**config.mk**
```make
export PLATFORM = asap7
export DESIGN_NAME = lcd_display_driver
export DESIGN_NICKNAME = d
export VERILOG_FILES = /design/src/rtl/lcd_pkg.sv /design/src/rtl/lcd_write_strobe.sv /design/src/rtl/lcd_display_driver.sv
export SDC_FILE = /design/constraint.sdc
export NUM_CORES = 1
export LEC_CHECK = 0
export BUFFER_PORTS_ARGS = -buffer_cell BUFx2_ASAP7_75t_R
export CORE_UTILIZATION = 55
export CORNER = BC
export CTS_BUF_LIST = BUFx2_ASAP7_75t_R
export DETAILED_ROUTE_END_ITERATION = 10
export MAX_ROUTING_LAYER = M5
export PLACE_DENSITY = 0.78
export SLEW_MARGIN = 10
export SYNTH_ARGS = -nofsm -noshare
export SYNTH_HDL_FRONTEND = slang
export SYNTH_SLANG_ARGS = --single-unit
```
**constraint.sdc**
```tcl
# times in ps, capacitances in fF
create_clock -name clk -period 220 [get_ports clk]
set_input_delay 0 -clock clk [delete_from_list [all_inputs] [get_ports clk]]
set_output_delay 0 -clock clk [all_outputs]
set_load 5 [all_outputs]
```
**src/rtl/lcd_pkg.sv**
```systemverilog
// Shared types and constants for the HD44780 16x2 character LCD driver.
// Holds FSM state encodings, LCD command bytes and the BCD-to-ASCII helper.
package lcd_pkg;

  typedef enum logic [2:0] {
    ST_PWRUP,
    ST_INIT,
    ST_IDLE,
    ST_ADDR,
    ST_CHAR
  } lcd_state_t;

  typedef enum logic [1:0] {
    PH_IDLE,
    PH_SETUP,
    PH_EN,
    PH_HOLD
  } strobe_ph_t;

  localparam logic [7:0] LCD_FUNC_SET = 8'h38;
  localparam logic [7:0] LCD_DISP_ON  = 8'h0C;
  localparam logic [7:0] LCD_CLEAR    = 8'h01;
  localparam logic [7:0] LCD_ENTRY    = 8'h06;
  localparam logic [7:0] LCD_LINE1    = 8'h80;
  localparam logic [7:0] LCD_LINE2    = 8'hC0;

  // Raw BCD digits (upper nibble 0) become ASCII '0'..'9';
  // 0x0A..0x0F land on 0x3A..0x3F without correction.
  function automatic logic [7:0] lcd_ascii(input logic [7:0] c);
    return (c[7:4] == 4'h0) ? {4'h3, c[3:0]} : c;
  endfunction

  function automatic logic [7:0] init_cmd(input logic [1:0] step);
    logic [7:0] c;
    c = LCD_FUNC_SET;
    case (step)
      2'd0: c = LCD_FUNC_SET;
      2'd1: c = LCD_DISP_ON;
      2'd2: c = LCD_CLEAR;
      2'd3: c = LCD_ENTRY;
      default: c = LCD_FUNC_SET;
    endcase
    return c;
  endfunction

endpackage

```
**src/rtl/lcd_write_strobe.sv**
```systemverilog
// One LCD bus write: SETUP (data/rs change), EN (strobe high), HOLD (wait).
// Ports: clk, reset, start/data/rs/long_wait in; done, lcd_data, lcd_rs, lcd_en out.
module lcd_write_strobe
  import lcd_pkg::*;
#(
  parameter int EN_CYC  = 25,
  parameter int CMD_CYC = 2500,
  parameter int CLR_CYC = 100000
) (
  input  logic       clk,
  input  logic       reset,
  input  logic       start,
  input  logic [7:0] data,
  input  logic       rs,
  input  logic       long_wait,
  output logic       done,
  output logic [7:0] lcd_data,
  output logic       lcd_rs,
  output logic       lcd_en
);

  localparam int M1 = (CLR_CYC > CMD_CYC) ? CLR_CYC : CMD_CYC;
  localparam int MX = (M1 > EN_CYC) ? M1 : EN_CYC;
  localparam int CW = $clog2(MX + 1);

  localparam logic [CW-1:0] EN_LAST  = CW'(EN_CYC - 1);
  localparam logic [CW-1:0] CMD_LAST = CW'(CMD_CYC - 1);
  localparam logic [CW-1:0] CLR_LAST = CW'(CLR_CYC - 1);

  strobe_ph_t    ph;
  logic [CW-1:0] cnt;
  logic          long_q;
  logic          take;

  // Last HOLD cycle: a new start here chains straight into SETUP.
  assign done = (ph == PH_HOLD) && (cnt == '0);
  assign take = start && ((ph == PH_IDLE) || done);

  always_ff @(posedge clk) begin
    if (reset) begin
      ph       <= PH_IDLE;
      cnt      <= '0;
      long_q   <= 1'b0;
      lcd_data <= 8'h00;
      lcd_rs   <= 1'b0;
      lcd_en   <= 1'b0;
    end else if (take) begin
      ph       <= PH_SETUP;
      lcd_data <= data;
      lcd_rs   <= rs;
      long_q   <= long_wait;
    end else begin
      case (ph)
        PH_SETUP: begin
          ph     <= PH_EN;
          lcd_en <= 1'b1;
          cnt    <= EN_LAST;
        end
        PH_EN: begin
          if (cnt == '0) begin
            ph     <= PH_HOLD;
            lcd_en <= 1'b0;
            cnt    <= long_q ? CLR_LAST : CMD_LAST;
          end else begin
            cnt <= cnt - 1'b1;
          end
        end
        PH_HOLD: begin
          if (cnt == '0) ph <= PH_IDLE;
          else           cnt <= cnt - 1'b1;
        end
        default: ph <= PH_IDLE;
      endcase
    end
  end

endmodule

```
**src/rtl/lcd_display_driver.sv**
```systemverilog
// 16x2 HD44780 driver: power-up wait, init, then frames of 32 table chars.
// Ports: clk, reset, refresh, lcd_char in; lcd_index, lcd_data, lcd_rs,
// lcd_rw, lcd_en, busy out. Macro LCD_AUTO_REFRESH_EN: continuous frames.
module lcd_display_driver
  import lcd_pkg::*;
#(
  parameter int PWRUP_CYC = 750000,
  parameter int EN_CYC    = 25,
  parameter int CMD_CYC   = 2500,
  parameter int CLR_CYC   = 100000
) (
  input  logic       clk,
  input  logic       reset,
  input  logic       refresh,
  input  logic [7:0] lcd_char,
  output logic [4:0] lcd_index,
  output logic [7:0] lcd_data,
  output logic       lcd_rs,
  output logic       lcd_rw,
  output logic       lcd_en,
  output logic       busy
);

  localparam int PW = $clog2(PWRUP_CYC + 1);
  localparam logic [PW-1:0] PW_LAST = PW'(PWRUP_CYC - 1);

  lcd_state_t    state, state_n;
  logic [PW-1:0] pw_cnt;
  logic [1:0]    step;
  logic          pend, pend_n;
  logic          wr_act;
  logic          free;
  logic          done;
  logic          start;
  logic [7:0]    wr_data;
  logic          wr_rs;
  logic          wr_long;

  assign free = !wr_act || done;

  always_comb begin
    start   = 1'b0;
    wr_data = 8'h00;
    wr_rs   = 1'b0;
    wr_long = 1'b0;
    case (state)
      ST_INIT: begin
        start   = free;
        wr_data = init_cmd(step);
        wr_long = (step == 2'd2);
      end
      ST_ADDR: begin
        start   = free;
        wr_data = lcd_index[4] ? LCD_LINE2 : LCD_LINE1;
      end
      ST_CHAR: begin
        start   = free;
        wr_data = lcd_ascii(lcd_char);
        wr_rs   = 1'b1;
      end
      default: ;
    endcase
  end

  always_comb begin
    state_n = state;
    pend_n  = pend;
`ifndef LCD_AUTO_REFRESH_EN
    if (refresh && state != ST_IDLE) pend_n = 1'b1;
`endif
    case (state)
      ST_PWRUP:
        if (pw_cnt == PW_LAST) state_n = ST_INIT;
      ST_INIT:
        if (start && step == 2'd3) state_n = ST_ADDR;
      ST_IDLE: begin
`ifdef LCD_AUTO_REFRESH_EN
        state_n = ST_ADDR;
`else
        if (refresh || pend) begin
          state_n = ST_ADDR;
          pend_n  = 1'b0;
        end
`endif
      end
      ST_ADDR:
        if (start) state_n = ST_CHAR;
      ST_CHAR: begin
        if (start && lcd_index == 5'd31)      state_n = ST_IDLE;
        else if (start && lcd_index == 5'd15) state_n = ST_ADDR;
      end
      default: state_n = ST_PWRUP;
    endcase
  end

  always_ff @(posedge clk) begin
    if (reset) begin
      state     <= ST_PWRUP;
      pw_cnt    <= '0;
      step      <= 2'd0;
      pend      <= 1'b0;
      wr_act    <= 1'b0;
      lcd_index <= 5'd0;
      lcd_rw    <= 1'b0;
      busy      <= 1'b1;
    end else begin
      state  <= state_n;
      pend   <= pend_n;
      lcd_rw <= 1'b0;
      busy   <= !(state_n == ST_IDLE && !pend_n);
      if (state == ST_PWRUP) pw_cnt <= pw_cnt + 1'b1;
      if (start)     wr_act <= 1'b1;
      else if (done) wr_act <= 1'b0;
      if (state == ST_INIT && start) step <= step + 1'b1;
      // 31 + 1 wraps to 0 for the next frame.
      if (state == ST_CHAR && start) lcd_index <= lcd_index + 1'b1;
    end
  end

  lcd_write_strobe #(
    .EN_CYC  (EN_CYC),
    .CMD_CYC (CMD_CYC),
    .CLR_CYC (CLR_CYC)
  ) u_strobe (
    .clk       (clk),
    .reset     (reset),
    .start     (start),
    .data      (wr_data),
    .rs        (wr_rs),
    .long_wait (wr_long),
    .done      (done),
    .lcd_data  (lcd_data),
    .lcd_rs    (lcd_rs),
    .lcd_en    (lcd_en)
  );

endmodule
```
==> Yosys cells after proc, flatten, opt, wreduce, memory -nomap -nowiden <==
Cells that the tools add are included.
{ "totals": {"regBits": 63, "inputBits": 11, "out_inout_bits": 17, "elab_cells": 97} }
{ "op_classes": {"eq_ne": 20, "addsub": 4, "n_bitwise": 1, "reduce_logical": 29, "n_mux": 29} }
{ "ops": {"columns": ["cell", "n"], "rows": [
  ["$mux 17", 3],
  ["$pmux 17 s3", 1],
  ["$pmux 8 s4", 1],
  ["$pmux 8 s3", 1],
  ["$add 20x1->20 const B", 1],
  ["$eq 20x20->1 const B", 1],
  ["$mux 3", 6],
  ["$logic_not 17->1", 1],
  ["$sub 17x1->17 const B", 1],
  ["$pmux 3 s5", 1],
  ["$mux 1", 10],
  ["$eq 3x2->1 const B", 3],
  ["$logic_and 1x1->1", 9],
  ["$eq 2x2->1 const B", 4],
  ["$mux 8", 1],
  ["$mux 7", 1],
  ["$ne 3x2->1 const B", 2],
  ["$pmux 2 s3", 1],
  ["$reduce_and 3->1", 2],
  ["$add 5x1->5 const B", 1],
  ["$eq 5x4->1 const B", 1],
  ["$eq 5x5->1 const B", 1],
  ["$eq 2x1->1 const B", 2],
  ["$logic_not 2->1", 2],
  ["other kinds (18)", 26]
]} }

==> Logic depth before layout (Yosys ltp) <==
Gate-level depths: netlist of run 1.
{ "depth": {"ltp_word": 11, "depth_mapped": 7, "mapped_depth_nobuf": 5} }

==> Modules after synthesis <==
From an unflattened synthesis of run 1, not the netlist that was laid out.
{ "unflattened": {"cells_unflattened": 383, "hier_area_um2": 50.009} }
{ "modules_own_cells": {"columns": ["module", "area_per_inst_um2", "cells_per_inst", "instances"], "rows": [
  ["lcd_display_driver", 25.019, 195, 1],
  ["lcd_write_strobe", 24.990, 188, 1]
]} }

==> Worst setup path after synthesis of run 1 <==
No wires, ideal clock.
{ "synth_timing": {"path_type": "reg-to-reg", "from": "reg u_strobe.cnt[1]", "to": "reg u_strobe.lcd_data[0]", "arrival_ps": 200.8, "stages_incl_launch_ff": 8, "setup_slack_ps": 4.1, "period_less_slack_ps": 215.9, "setup_time_ps": 15.2, "cell_sequence": "DFFHQNx1 AND5x2 BUFx3 AND2x4 AO32x1 BUFx3 AND3x1 OA31x2"} }
{ "synth_between": {"elab_chain_len": 5, "elab_cells_between_ends": 6, "cone_classes": "mux (1); reduce/logical (5)"} }
{ "synth_rtl": {"columns": ["element", "line", "text"], "rows": [
  ["from (decl)", "lcd_write_strobe.sv:31", "logic [CW-1:0] cnt;"],
  ["from (signal assigned)", "lcd_write_strobe.sv:63", "cnt <= long_q ? CLR_LAST : CMD_LAST;"],
  ["from (signal assigned)", "lcd_write_strobe.sv:65", "cnt <= cnt - 1'b1;"],
  ["from (signal assigned)", "lcd_write_strobe.sv:70", "else cnt <= cnt - 1'b1;"],
  ["$logic_not 17->1 *", "lcd_write_strobe.sv:36", "assign done = (ph == PH_HOLD) && (cnt == '0);"],
  ["$logic_and 1x1->1 *", "lcd_write_strobe.sv:36", null],
  ["$logic_or 1x1->1", "lcd_display_driver.sv:39", "assign free = !wr_act || done;"],
  ["$mux 1", "lcd_display_driver.sv:46", "case (state)"],
  ["$logic_and 1x1->1 *", "lcd_write_strobe.sv:37", "assign take = start && ((ph == PH_IDLE) || done);"],
  ["to (signal assigned)", "lcd_write_strobe.sv:49", "lcd_data <= data;"],
  ["to (decl)", "lcd_write_strobe.sv:17", "output logic [7:0] lcd_data,"]
]} }
Every way passes the cells marked *; elsewhere a longest branch is shown, timed or not.
A chain may end at the register's enable or synchronous reset.

==> Final worst setup path of run 1 <==
{ "layout_timing": {"from": "reg u_strobe.cnt[3]", "to": "reg lcd_index[3]"} }
{ "layout_between": {"elab_chain_len": 5} }
{ "layout_rtl": {"columns": ["element", "line", "text"], "rows": [
  ["$logic_not 17->1", "lcd_write_strobe.sv:36", null],
  ["$logic_and 1x1->1", "lcd_write_strobe.sv:36", null],
  ["$logic_or 1x1->1", "lcd_display_driver.sv:39", null],
  ["$mux 1", "lcd_display_driver.sv:46", null],
  ["$logic_and 1x1->1", "lcd_display_driver.sv:116", "if (state == ST_CHAR && start) lcd_index <= lcd_index + 1'b1;"],
  ["to (signal assigned)", "lcd_display_driver.sv:116", null],
  ["to (decl)", "lcd_display_driver.sv:16", "output logic [4:0] lcd_index,"]
]} }
No other way between the ends.

==> results of run 1 <==
## where the power goes
group	total, mW	switching (mW)	internal (mW)
logic	0.0330	0.0176	0.0154
registers	0.433	0.00178	0.431
clock network	0.273	0.193	0.0800
total	0.738	0.212	0.526
## registers in the layout, indices dropped and copies added (netlist names), 2 cells and up
signal,count
step,2
state,3
lcd_index,5
pw_cnt,20
u_strobe.ph,2
u_strobe.lcd_data,8
u_strobe.cnt,17
## routing by layer
metal / vias to the layer above / share of wire / track usage
M1: 1558 / - / -
M2: 2093 / 0.40 / 0.205
M4: 26 / 0.070 / 0.0210
M6: 0 / 0 / -
M3: 187 / 0.50 / 0.184
M7: - / 0 / -
M5: 0 / 0.026 / 0.0251
## cell families after synthesis
family / count (synthesis) / share of synthesized area
AO/OA/AOI/OAI: 105 / 0.249
XOR/XNOR: 9 / 0.0284
buffers and inverters: 58 / 0.0673
other: 1 / 0.000859
flip-flops: 63 / 0.361
AND/OR/NAND/NOR: 159 / 0.293
## final timing paths
| path | cells after the start | to | start | slack [ps] |
|---|---|---|---|---|
| max | 6 | lcd_index[3] | u_strobe.cnt[3] | 5 |
| min | 5 | u_strobe.lcd_data[7] | lcd_char[7] | 3 |
| max reg2reg | 6 | lcd_index[3] | u_strobe.cnt[3] | 5 |
| min reg2reg | 1 | u_strobe.lcd_data[7] | u_strobe.lcd_data[7] | 42 |
## area by class of cell
| class | count | area (um^2) | area share |
|---|---|---|---|
| tie cells | 1 | 0.0437 | 0.000735 |
| clock inverters | 7 | 0.889 | 0.0149 |
| multi-input cells | 273 | 29.1 | 0.489 |
| flip-flops and latches | 63 | 18.4 | 0.309 |
| well taps | 70 | 2.04 | 0.0343 |
| repair buffers | 84 | 6.87 | 0.115 |
| inverters | 35 | 1.53 | 0.0257 |
| clock buffers | 9 | 0.656 | 0.0110 |
## placed cells by master, fill, tap and decap left out, types with 2 or more instances in the layout
master / netlist / routed
DFFHQNx1_ASAP7_75t_R: 63 / 62
BUFx2_ASAP7_75t_R: 16 / 54
AND3x1_ASAP7_75t_R: 38 / 38
BUFx3_ASAP7_75t_R: 5 / 36
INVx1_ASAP7_75t_R: 35 / 35
AO21x1_ASAP7_75t_R: 27 / 27
AND2x2_ASAP7_75t_R: 23 / 23
NAND2x1_ASAP7_75t_R: 23 / 23
OA21x2_ASAP7_75t_R: 16 / 16
NOR2x1_ASAP7_75t_R: 15 / 15
AND4x1_ASAP7_75t_R: 15 / 14
AOI21x1_ASAP7_75t_R: 13 / 13
OR3x1_ASAP7_75t_R: 13 / 13
OAI21x1_ASAP7_75t_R: 12 / 12
OR2x2_ASAP7_75t_R: 10 / 10
OR4x1_ASAP7_75t_R: 9 / 9
OA211x2_ASAP7_75t_R: 8 / 8
AO32x1_ASAP7_75t_R: 6 / 6
AOI211x1_ASAP7_75t_R: 6 / 6
XOR2x2_ASAP7_75t_R: 6 / 6
AOI221x1_ASAP7_75t_R: 5 / 5
OR5x1_ASAP7_75t_R: 5 / 5
AND5x1_ASAP7_75t_R: 4 / 4
OAI22x1_ASAP7_75t_R: 4 / 4
XNOR2x2_ASAP7_75t_R: 3 / 3
AO31x2_ASAP7_75t_R: 3 / 3
BUFx6f_ASAP7_75t_R: 2 / 3
NAND3x1_ASAP7_75t_R: 2 / 2
AO221x1_ASAP7_75t_R: 2 / 2
INVx6_ASAP7_75t_R: 0 / 2
INVx4_ASAP7_75t_R: 0 / 2
## synthesized netlist by cell type (2+ instances only)
cell	number
AND2x2_ASAP7_75t_R	23
BUFx3_ASAP7_75t_R	5
BUFx2_ASAP7_75t_R	16
AND4x1_ASAP7_75t_R	15
NAND2x1_ASAP7_75t_R	23
INVx1_ASAP7_75t_R	35
OA211x2_ASAP7_75t_R	8
BUFx6f_ASAP7_75t_R	2
XNOR2x2_ASAP7_75t_R	3
OR5x1_ASAP7_75t_R	5
OAI22x1_ASAP7_75t_R	4
AO221x1_ASAP7_75t_R	2
OR3x1_ASAP7_75t_R	13
NAND3x1_ASAP7_75t_R	2
AOI211x1_ASAP7_75t_R	6
OA21x2_ASAP7_75t_R	16
XOR2x2_ASAP7_75t_R	6
AOI221x1_ASAP7_75t_R	5
NOR2x1_ASAP7_75t_R	15
AO21x1_ASAP7_75t_R	27
AND5x1_ASAP7_75t_R	4
AO31x2_ASAP7_75t_R	3
AND3x1_ASAP7_75t_R	38
DFFHQNx1_ASAP7_75t_R	63
AOI21x1_ASAP7_75t_R	13
OR2x2_ASAP7_75t_R	10
AO32x1_ASAP7_75t_R	6
OAI21x1_ASAP7_75t_R	12
OR4x1_ASAP7_75t_R	9
## timing repair
item	CTS	global route
endpoints found under the setup margin	0	1
hold buffers	19	0
setup buffers	0	1
resized for setup	0	2
hold endpoints to repair	29	0
## critical path, delay by kind of cell, from the launching register on
family	cells	cell delay [ps]
and+or+nand+nor	3	108
DFF	1	44
AOI/OAI and AO/OA	2	29
buffers and inverters	1	19
==> reports/qor_table.md, run 1 <==
| Group | Quantity | Value |
| --- | --- | --- |
| status | Run status | completed |
| synth | Synthesized Nets | 406 |
| floorplan | Die span in y | 11.6 um |
| critical path | CP cell instances | AND5x2 > AND4x2 > BUFx3 > AOI21x1 > OR5x1 > AOI211x1 |
| synth | Flops & latches, synth | 63 |
| global routing | GRT Residual Overflow | 0 |
| timing | Setup WS post-layout | 5.15 ps |
| synth | Cell type with the highest aggregate area in the netlist | DFFHQNx1_ASAP7_75t_R |
| global routing | Vias in the first global route | 3586 |
| job | MaxCap Viol Count | 0 |
| clock network | Number of H-tree branching levels | 3 |
| routing | Wire length after detailed routing | 962 um |
| routing | Number of detailed-routing iterations run before antenna repair | 3 |
| global routing | Total Routing Usage GR | 0.117 |
| critical path | Worst path arrival time | 249 ps |
| layout | Filler Cells Inserted | 466 |
| clock network | CTS tree | done |
| synth | Yosys warnings | 1 |
| synth | Avg Cell Area, Syn | 0.129 um^2 |
| routing | WL/cell | 1.77 um |
| synth | Share of flip-flops with an asynchronous set or reset after synthesis | 0 |
| layout | Antenna Cells | 0 |
| routing | Number of routed nets with antenna violations | 0 |
| power and ir drop | Power Density | 12400 nW/um^2 |
| synth | Area share of the leading cell type in the synthesized netlist | 0.361 |
| placement | HPWL reported at the end of detailed placement | 687 um |
| routing | DRT M2 WL | 383 um |
| floorplan | Core region area | 90.3 um^2 |
| synth | Prevailing post-synth register cell | DFFHQNx1_ASAP7_75t_R |
| routing | Via density | 7.13 |
| timing | Max-slew headroom at the worst pin | 0.757 |
| clock network | Clock buffer count from CTS | 9 |
| global routing | Largest net degree at the start of global routing | 35 |
| layout | Utilization after layout | 0.659 |
| floorplan | Die ar. | 135 um^2 |
| routing | Count of unresolved DRC violations after routing | 0 |
| layout | Share of final-layout standard cells stronger than drive strength 1 | 0.371 |
| floorplan | Row cnt | 35 |
| layout | Layout area overhead | 16.9% |
| synth | Area of the mapped netlist | 50.9 um^2 |
| placement | Total of buffers placed on input and output ports | 26 |
| timing | Maximum clock rate | 4650 MHz |
| critical path | Largest fanout of any net on the critical path | 6 |
| placement | Total placed cells including tap cells | 506 |
| synth | Gate Count Post-Synth | 395 |
| critical path | Delay of the slowest critical-path stage | 44 ps |
| critical path | Worst Path Class, Setup | reg2reg |
| clock network | Skew-Pair Late Insertion Delay | 48 ps |
| floorplan | Effective utilization at floorplan | 0.564 |
| timing | Hold slack final | 2.85 ps |
| routing | Via count of the routed design | 3864 |
| floorplan | Die W | 11.6 um |
| power and ir drop | Total power of the final layout | 0.738 mW |
| routing | Total length of routed M3 wires | 485 um |
| synth | Area contributors post-synth | DFFHQNx1_ASAP7_75t_R 36%, AND3x1_ASAP7_75t_R 6.5%, AO21x1_ASAP7_75t_R 4.6% |
| timing | Final critical delay including setup and external delays | 215 ps |
| routing | Number of design-rule violations left by the first detailed-router iteration | 113 |
| timing | Transition time at the pin with the least slew margin | 77.7 ps |
| routing | Routed length on M4 | 67 um |
| power and ir drop | Leakage power figure | 41.8 nW |
| timing | Setup repair after global routing missed its margin | false |
| clock network | Clock root buffer master | BUFx2_ASAP7_75t_R |
| floorplan | Num ports | 28 |
| critical path | Kind of start point of the critical path | register |
| clock network | Clock edge transition at the registers on the reported setup and hold paths | 29 ps |
| timing | Final Hold Vio Count | 0 |
| placement | Area after DPL | 56.5 um^2 |
| clock network | Count of clock tree sinks | 63 |
| timing | Largest clock skew in the final design | 4.87 ps |
| layout | Post-layout net count | 478 |
| placement | Final weighted congestion in routability-driven placement | 0.633 |
| global routing | First-pass GRT wire length | 1610 um |
| layout | Final non-filler cell area | 59.5 um^2 |
| placement | Post-Place Worst Slack | 6.46 ps |
| power and ir drop | Highest ir drop seen on vdd | 4500 uV |
| timing | Period utilization | 0.977 |
| clock network | Number of buffers on the longest clock path | 2 |
| timing | Setup Total Neg Slack | 0 ps |
| synth | Distinct cells, synth | 35 |
| critical path | Type of destination of the critical path | register |
| hold path | Worst min-delay path category | in2reg |
| synth | Seq/Total Area, Yosys | 0.361 |
| critical path | Cell at the slowest stage of the critical path | DFFHQNx1_ASAP7_75t_R |
| timing | Count of final max-slew check failures | 0 |
| critical path | Critical path data required time | 255 ps |
| timing | Setup Viol. Count Final | 0 |
| layout | Post-route non-filler standard cell count | 542 |
Power figures use the tool's default switching activity.
==> run 2: changes to the inputs <==
--- a/config.mk
+++ b/config.mk
@@ -5,7 +5,7 @@
 export SDC_FILE = /design/constraint.sdc
 export NUM_CORES = 1
 export LEC_CHECK = 0
-export BUFFER_PORTS_ARGS = -buffer_cell BUFx2_ASAP7_75t_R
+export BUFFER_PORTS_ARGS = -buffer_cell BUFx4_ASAP7_75t_R
 export CORE_UTILIZATION = 55
 export CORNER = BC
 export CTS_BUF_LIST = BUFx2_ASAP7_75t_R
==> reports/qor_table.md, run 2 (synthesis results as in run 1) <==
| Group | Quantity | Value | vs previous |
| --- | --- | --- | --- |
| power and ir drop | Leakage power figure | 42.2 nW | was 41.8 nW |
| critical path | Count of buffer and inverter cells on the critical path | 1 | unchanged |
| routing | Via density | 7.14 | was 7.13 |
| critical path | Worst path arrival time | 252 ps | was 249 ps |
| timing | Largest clock skew in the final design | 5.75 ps | was 4.87 ps |
| timing | Setup repair after global routing missed its margin | false | unchanged |
| layout | Leading registers by flop count | pw_cnt: 20 flops, u_strobe.cnt: 17 flops, u_strobe.lcd_data: 8 flops | unchanged |
| timing | Setup WS post-layout | 3.10 ps | was 5.15 ps |
| global routing | M3 Track Usage GR | 0.192 | was 0.184 |
| placement | Total placed cells including tap cells | 503 | was 506 |
| critical path | CP cell instances | AND4x1 > AND4x1 > BUFx3 > AOI21x1 > OR5x1 > AOI211x1 | was AND5x2 > AND4x2 > BUFx3 > AOI21x1 > OR5x1 > AOI211x1 |
| clock network | Skew-Pair Late Insertion Delay | 49 ps | was 48 ps |
| global routing | M4 track demand over resource in global routing | 0.0260 | was 0.0210 |
| routing | WL/cell | 1.82 um | was 1.77 um |
| timing | Final critical delay including setup and external delays | 217 ps | was 215 ps |
| routing | DRT M2 WL | 375 um | was 383 um |
| clock network | CTS tree | done | unchanged |
| power and ir drop | Switching share of power | 0.286 | was 0.287 |
| critical path | Worst Path Class, Setup | reg2reg | unchanged |
| routing | Via count of the routed design | 3836 | was 3864 |
| layout | Final non-filler cell area | 60.0 um^2 | was 59.5 um^2 |
| global routing | Global route hottest layer | M2 | unchanged |
| floorplan | Die ar. | 135 um^2 | unchanged |
| timing | Count of final max-slew check failures | 0 | unchanged |
| clock network | Number of H-tree branching levels | 3 | unchanged |
| routing | Number of design-rule violations left by the first detailed-router iteration | 111 | was 113 |
| clock network | Clock edge transition at the registers on the reported setup and hold paths | 27 ps | was 29 ps |
| global routing | Largest net degree at the start of global routing | 48 | was 35 |
| clock network | Number of gates given a new drive strength after cts | 0 | unchanged |
| routing | Wire length after detailed routing | 979 um | was 962 um |
| power and ir drop | Highest ir drop seen on vdd | 3680 uV | was 4500 uV |
| critical path | Worst reg2reg startpoint | u_strobe.cnt[13] | was u_strobe.cnt[3] |
| timing | Maximum clock rate | 4610 MHz | was 4650 MHz |
| floorplan | Die span in y | 11.6 um | unchanged |
| power and ir drop | Sequential share of power | 0.586 | about the same |
| power and ir drop | Part of the power in the clock network | 0.367 | was 0.369 |
| layout | Layout area overhead | 17.8% | was 16.9% |
| critical path | Largest fanout of any net on the critical path | 6 | unchanged |
| timing | Setup Total Neg Slack | 0 ps | unchanged |
| timing | Period utilization | 0.986 | was 0.977 |
| routing | Number of detailed-routing iterations run before antenna repair | 3 | unchanged |
| floorplan | Effective utilization at floorplan | 0.564 | unchanged |
| critical path | Critical R2R Capture | lcd_index[3] | unchanged |
| status | Run status | completed | unchanged |
| timing | Max-slew headroom at the worst pin | 0.787 | was 0.757 |
| power and ir drop | Relative contribution of combinational cells to total power | 0.047 | was 0.045 |
| placement | Post-Place Worst Slack | 9.94 ps | was 6.46 ps |
| routing | Routed length on M4 | 87 um | was 67 um |
| global routing | Vias in the first global route | 3720 | was 3586 |
| hold path | Worst min-delay path category | in2reg | unchanged |
| critical path | Delay of the slowest critical-path stage | 55 ps | was 44 ps |
| timing | Hold slack final | 2.44 ps | was 2.85 ps |
| critical path | CP most frequent cell | AND4x1_ASAP7_75t_R |  |
| power and ir drop | Internal power | 0.527 mW | was 0.526 mW |
| timing | Setup Viol. Count Final | 0 | unchanged |
| timing | Final Hold Vio Count | 0 | unchanged |
| critical path | Slack of the worst reg-to-reg path | 3 ps | was 5 ps |
| clock network | Count of clock tree sinks | 63 | unchanged |
| layout | Max reg flops | 20 | unchanged |
| layout | Post-route non-filler standard cell count | 537 | was 542 |
| power and ir drop | Power Density | 12300 nW/um^2 | was 12400 nW/um^2 |
| placement | Final weighted congestion in routability-driven placement | 0.659 | was 0.633 |
| clock network | Clock root buffer master | BUFx2_ASAP7_75t_R | unchanged |
| critical path | Kind of start point of the critical path | register | unchanged |
| layout | Leading cell types in the layout, fill and taps excluded | 63 x DFFHQNx1_ASAP7_75t_R, 38 x AND3x1_ASAP7_75t_R, 35 x INVx1_ASAP7_75t_R | was 62 x DFFHQNx1_ASAP7_75t_R, 54 x BUFx2_ASAP7_75t_R, 38 x AND3x1_ASAP7_75t_R |
| layout | Post-layout net count | 473 | was 478 |
| timing | Transition time at the pin with the least slew margin | 68.1 ps | was 77.7 ps |
| routing | Total length of routed M3 wires | 500 um | was 485 um |
| layout | Largest register by flop count | pw_cnt | unchanged |
| critical path | Stages on the worst setup path | 6 | unchanged |
| floorplan | Core region area | 90.3 um^2 | unchanged |
| floorplan | Num ports | 28 | unchanged |
| clock network | Clock buffer count from CTS | 9 | unchanged |
| job | MaxCap Viol Count | 0 | unchanged |
| critical path | Termination of the worst setup path | lcd_index[3] | unchanged |
| floorplan | Row cnt | 35 | unchanged |
| global routing | Global Route M2 Usage | 0.207 | was 0.205 |
| critical path | FF-to-FF path depth | 6 | unchanged |
| placement | HPWL reported at the end of detailed placement | 693 um | was 687 um |
| placement | Total of buffers placed on input and output ports | 26 | unchanged |
| power and ir drop | Total power of the final layout | 0.738 mW | about the same |
| routing | Number of routed nets with antenna violations | 0 | unchanged |
| routing | Count of unresolved DRC violations after routing | 0 | unchanged |
| floorplan | Die W | 11.6 um | unchanged |
| global routing | Total Routing Usage GR | 0.120 | was 0.117 |
| power and ir drop | Switch Pwr | 0.211 mW | was 0.212 mW |
| global routing | GRT Residual Overflow | 0 | unchanged |
| layout | Most frequent standard cell in the layout excluding fill and tap cells | DFFHQNx1_ASAP7_75t_R | unchanged |
| global routing | First-pass GRT wire length | 1650 um | was 1610 um |
| placement | Area after DPL | 56.9 um^2 | was 56.5 um^2 |
| critical path | Cell at the slowest stage of the critical path | DFFHQNx1_ASAP7_75t_R | unchanged |
| critical path | Type of destination of the critical path | register | unchanged |
| clock network | Number of buffers on the longest clock path | 2 | unchanged |
| critical path | Family with the most delay on the worst path | simple AND/OR/NAND/NOR gates | unchanged |
| layout | Antenna Cells | 0 | unchanged |
| layout | Share of final-layout standard cells stronger than drive strength 1 | 0.360 | was 0.371 |
| critical path | First element of the critical path | u_strobe.cnt[13] | was u_strobe.cnt[3] |
| critical path | Critical path data required time | 255 ps | about the same |
| layout | Utilization after layout | 0.664 | was 0.659 |
-- run 2: routing by layer --
layer  up-vias  part of all wire
M6           0                 0
M5           0             0.017
M2        2061              0.38
M4          23             0.089
M7           -                 0
M3         204              0.51
M1        1548                 -
-- run 2: how the worst min path moves through the flow --
stage / endpoint / startpoint / cells past startpoint / slack (ps)
2_1_floorplan: pend / refresh / 2 / 5
3_3_place_gp: pend / refresh / 3 / 26
3_5_place_dp: pend / refresh / 3 / 26
4_1_cts: u_strobe.lcd_data[6] / lcd_char[6] / 5 / 1
5_1_grt: u_strobe.lcd_data[6] / lcd_char[6] / 5 / 2
6_report: u_strobe.lcd_data[6] / lcd_char[6] / 5 / 2
-- run 2: repair_timing --
action / CTS / global route
hold buffers: 18 / 0
hold endpoints to repair: 25 / 0
setup buffers: 0 / 0
-- run 2: worst reg2reg max path: stages, from the launching register on --
cell and delay [ps]:
DFFHQNx1_ASAP7_75t_R 55, AND4x1_ASAP7_75t_R 29, AND4x1_ASAP7_75t_R 33, BUFx3_ASAP7_75t_R 21, AOI21x1_ASAP7_75t_R 17, OR5x1_ASAP7_75t_R 40
AOI211x1_ASAP7_75t_R 11
-- run 2: final cells by class --
class / instances / area, um^2
clock buffer: 9 / 0.656
clock inverter: 7 / 1.08
fill: 477 / 30.3
inverter: 35 / 1.53
multi-input combinational: 273 / 29.1
sequential: 63 / 18.4
tap: 70 / 2.04
tie: 1 / 0.0437
timing repair buffer: 79 / 7.20
-- run 2: power by group through the flow --
stage / clock, mW / combinational (mW) / sequential [mW]
4_1_cts: 0.273 / 0.0343 / 0.433
2_1_floorplan: 0 / 0.0182 / 0.450
5_1_grt: 0.288 / 0.0361 / 0.433
3_5_place_dp: 0 / 0.0269 / 0.450
6_report: 0.271 / 0.0345 / 0.433
3_3_place_gp: 0 / 0.0267 / 0.450
==> run 3: changes to the inputs <==
--- a/config.mk
+++ b/config.mk
@@ -6,12 +6,12 @@
 export NUM_CORES = 1
 export LEC_CHECK = 0
 export BUFFER_PORTS_ARGS = -buffer_cell BUFx4_ASAP7_75t_R
-export CORE_UTILIZATION = 55
+export CORE_UTILIZATION = 46
 export CORNER = BC
 export CTS_BUF_LIST = BUFx2_ASAP7_75t_R
 export DETAILED_ROUTE_END_ITERATION = 10
 export MAX_ROUTING_LAYER = M5
-export PLACE_DENSITY = 0.78
+export PLACE_DENSITY = 0.68
 export SLEW_MARGIN = 10
 export SYNTH_ARGS = -nofsm -noshare
 export SYNTH_HDL_FRONTEND = slang
==> reports/qor_table.md, run 3 (synthesis results as in run 1) <==
| Group | Quantity | Value | vs previous |
| --- | --- | --- | --- |
| clock network | Number of H-tree branching levels | 3 | unchanged |
| status | Run status | completed | unchanged |
| layout | Multi-input gate area | 29.1 um^2 | about the same |
| routing | Number of routed nets with antenna violations | 0 | unchanged |
| routing | Via density | 6.96 | was 7.14 |
| timing | Setup repair after global routing missed its margin | false | unchanged |
| critical path | FF-to-FF path depth | 6 | unchanged |
| layout | Largest register by flop count | pw_cnt | unchanged |
| timing | Final critical delay including setup and external delays | 214 ps | was 217 ps |
| global routing | Largest net degree at the start of global routing | 22 | was 48 |
| placement | Total of buffers placed on input and output ports | 26 | unchanged |
| floorplan | Die W | 12.5 um | was 11.6 um |
| layout | Post-layout net count | 477 | was 473 |
| hold path | Startpoint of the most critical hold path | reset | was lcd_char[6] |
| hold path | Worst hold endpoint | u_strobe.cnt[0] | was u_strobe.lcd_data[6] |
| clock network | Skew-Pair Late Insertion Delay | 47 ps | was 49 ps |
| global routing | First-pass GRT wire length | 1640 um | was 1650 um |
| layout | Share of final-layout standard cells stronger than drive strength 1 | 0.367 | was 0.360 |
| hold path | Worst min-delay path category | in2reg | unchanged |
| job | MaxCap Viol Count | 0 | unchanged |
| clock network | Number of buffers added for setup after CTS | 0 | unchanged |
| timing | Count of final max-slew check failures | 0 | unchanged |
| critical path | Kind of start point of the critical path | register | unchanged |
| layout | Register cell area after layout | 18.4 um^2 | unchanged |
| timing | Hold slack final | 2.09 ps | was 2.44 ps |
| timing | Maximum clock rate | 4670 MHz | was 4610 MHz |
| critical path | Family with the most delay on the worst path | simple AND/OR/NAND/NOR gates | unchanged |
| hold path | Worst Hold Depth | 5 | unchanged |
| floorplan | Num ports | 28 | unchanged |
| layout | Max reg flops | 20 | unchanged |
| critical path | Worst path arrival time | 248 ps | was 252 ps |
| placement | HPWL reported at the end of detailed placement | 737 um | was 693 um |
| floorplan | Effective utilization at floorplan | 0.474 | was 0.564 |
| timing | Setup Total Neg Slack | 0 ps | unchanged |
| power and ir drop | Power Density | 11900 nW/um^2 | was 12300 nW/um^2 |
| timing | Max-slew headroom at the worst pin | 0.785 | was 0.787 |
| floorplan | Die span in y | 12.5 um | was 11.6 um |
| layout | Most frequent standard cell in the layout excluding fill and tap cells | DFFHQNx1_ASAP7_75t_R | unchanged |
| routing | WL/cell | 1.81 um | was 1.82 um |
| critical path | Worst Path Class, Setup | reg2reg | unchanged |
| floorplan | Die ar. | 157 um^2 | was 135 um^2 |
| critical path | Worst reg2reg startpoint | u_strobe.cnt[4] | was u_strobe.cnt[13] |
| routing | Number of design-rule violations left by the first detailed-router iteration | 73 | was 111 |
| placement | Final weighted congestion in routability-driven placement | 0.593 | was 0.659 |
| clock network | Count of clock tree sinks | 63 | unchanged |
| power and ir drop | Highest ir drop seen on vdd | 5400 uV | was 3680 uV |
| critical path | Delay of the slowest critical-path stage | 45 ps | was 55 ps |
| critical path | Cell at the slowest stage of the critical path | DFFHQNx1_ASAP7_75t_R | unchanged |
| layout | Leading registers by flop count | pw_cnt: 20 flops, u_strobe.cnt: 17 flops, u_strobe.lcd_data: 8 flops | unchanged |
| routing | Number of detailed-routing iterations run before antenna repair | 3 | unchanged |
| floorplan | Core region area | 107 um^2 | was 90.3 um^2 |
| critical path | Count of buffer and inverter cells on the critical path | 1 | unchanged |
| global routing | Vias in the first global route | 3594 | was 3720 |
| layout | Layout area overhead | 17.8% | about the same |
| timing | Setup Viol. Count Final | 0 | unchanged |
| power and ir drop | Leakage power figure | 42.7 nW | was 42.2 nW |
| critical path | Critical R2R Capture | lcd_index[3] | unchanged |
| clock network | Clock buffer count from CTS | 9 | unchanged |
| critical path | CP cell instances | AND5x2 > AND4x2 > BUFx3 > AOI21x1 > OR5x1 > AOI211x1 | was AND4x1 > AND4x1 > BUFx3 > AOI21x1 > OR5x1 > AOI211x1 |
| critical path | Critical path data required time | 254 ps | was 255 ps |
| critical path | Largest fanout of any net on the critical path | 6 | unchanged |
| global routing | GRT Residual Overflow | 0 | unchanged |
| timing | Period utilization | 0.973 | was 0.986 |
| clock network | Number of buffers on the longest clock path | 2 | unchanged |
| global routing | Total Routing Usage GR | 0.107 | was 0.120 |
| routing | Count of unresolved DRC violations after routing | 0 | unchanged |
| layout | Leading cell types in the layout, fill and taps excluded | 63 x DFFHQNx1_ASAP7_75t_R, 38 x AND3x1_ASAP7_75t_R, 36 x BUFx3_ASAP7_75t_R | was 63 x DFFHQNx1_ASAP7_75t_R, 38 x AND3x1_ASAP7_75t_R, 35 x INVx1_ASAP7_75t_R |
| floorplan | Row cnt | 38 | was 35 |
| clock network | Clock root buffer master | BUFx2_ASAP7_75t_R | unchanged |
| layout | Antenna Cells | 0 | unchanged |
| layout | Filler Cells Inserted | 564 | was 477 |
| routing | Wire length after detailed routing | 991 um | was 979 um |
| critical path | Slack of the worst reg-to-reg path | 6 ps | was 3 ps |
| critical path | Type of destination of the critical path | register | unchanged |
| timing | Final Hold Vio Count | 0 | unchanged |
| timing | Largest clock skew in the final design | 4.35 ps | was 5.75 ps |
| clock network | CTS tree | done | unchanged |
| timing | Transition time at the pin with the least slew margin | 68.9 ps | was 68.1 ps |
| routing | Via count of the routed design | 3808 | was 3836 |
| clock network | Clock edge transition at the registers on the reported setup and hold paths | 24 ps | was 27 ps |
-- run 3: cell type report --
class	count	share of cell area
multi-input combinational	273	0.485
clock buffer	10	0.0122
clock inverter	6	0.00754
tap	76	0.0369
inverter	35	0.0255
sequential	63	0.306
tie	1	0.000729
timing repair buffer	83	0.126
-- run 3: stage by stage --
| stage | utilization | power (mW) | instances | instance area [um^2] | worst slack [ps] |
|---|---|---|---|---|---|
| 2_1_floorplan | - | 0.468 | 395 | 50.9 | 4.10 |
| 3_3_place_gp | 0.535 | 0.477 | 513 | 57.5 | 11.8 |
| 3_5_place_dp | 0.535 | 0.477 | 513 | 57.5 | 8.34 |
| 4_1_cts | 0.557 | 0.715 | 545 | 59.8 | 5.46 |
| 5_1_grt | 0.558 | 0.731 | 547 | 60.0 | 2.08 |
| 6_report | 0.558 | 0.712 | 547 | 60.0 | 6.01 |
-- run 3: report_power, final --
group	leakage [nW]	internal, mW	total [mW]	switching (mW)
sequential	10.3	0.431	0.432	0.00176
combinational	31.6	0.0171	0.0345	0.0174
clock	0.745	0.0747	0.245	0.170
total	42.7	0.522	0.712	0.190
-- run 3: how the worst max path moves through the flow --
stage | start | to | slack, ps | depth (start not counted)
after floorplan | u_strobe.cnt[1] | u_strobe.lcd_data[0] | 4 | 7
after global placement | u_strobe.cnt[11] | u_strobe.lcd_data[4] | 12 | 6
after detailed placement | u_strobe.cnt[11] | u_strobe.lcd_data[3] | 8 | 6
after CTS | u_strobe.cnt[4] | lcd_index[3] | 5 | 6
after global routing | u_strobe.cnt[4] | lcd_index[3] | 2 | 6
final | u_strobe.cnt[4] | lcd_index[3] | 6 | 6
-- run 3: what timing repair did --
| action | in CTS | in global routing |
|---|---|---|
| gates resized for setup | 0 | 1 |
| setup endpoints to repair | 0 | 1 |
| endpoints found under the hold margin | 24 | 2 |
| hold buffers | 16 | 2 |
-- run 3: metal layers --
metal	global-route usage	up-vias	wire, um
M1	-	1556	-
M2	0.189	2062	414
M3	0.162	164	481
M4	0.0221	26	70
M5	0.0264	0	25
M6	-	0	0
M7	-	-	0
-- run 3: worst reg2reg max path, stage delays in order, from the launching register on --
cell	delay [ps]
DFFHQNx1_ASAP7_75t_R	45
AND5x2_ASAP7_75t_R	36
AND4x2_ASAP7_75t_R	33
BUFx3_ASAP7_75t_R	19
AOI21x1_ASAP7_75t_R	17
OR5x1_ASAP7_75t_R	41
AOI211x1_ASAP7_75t_R	12
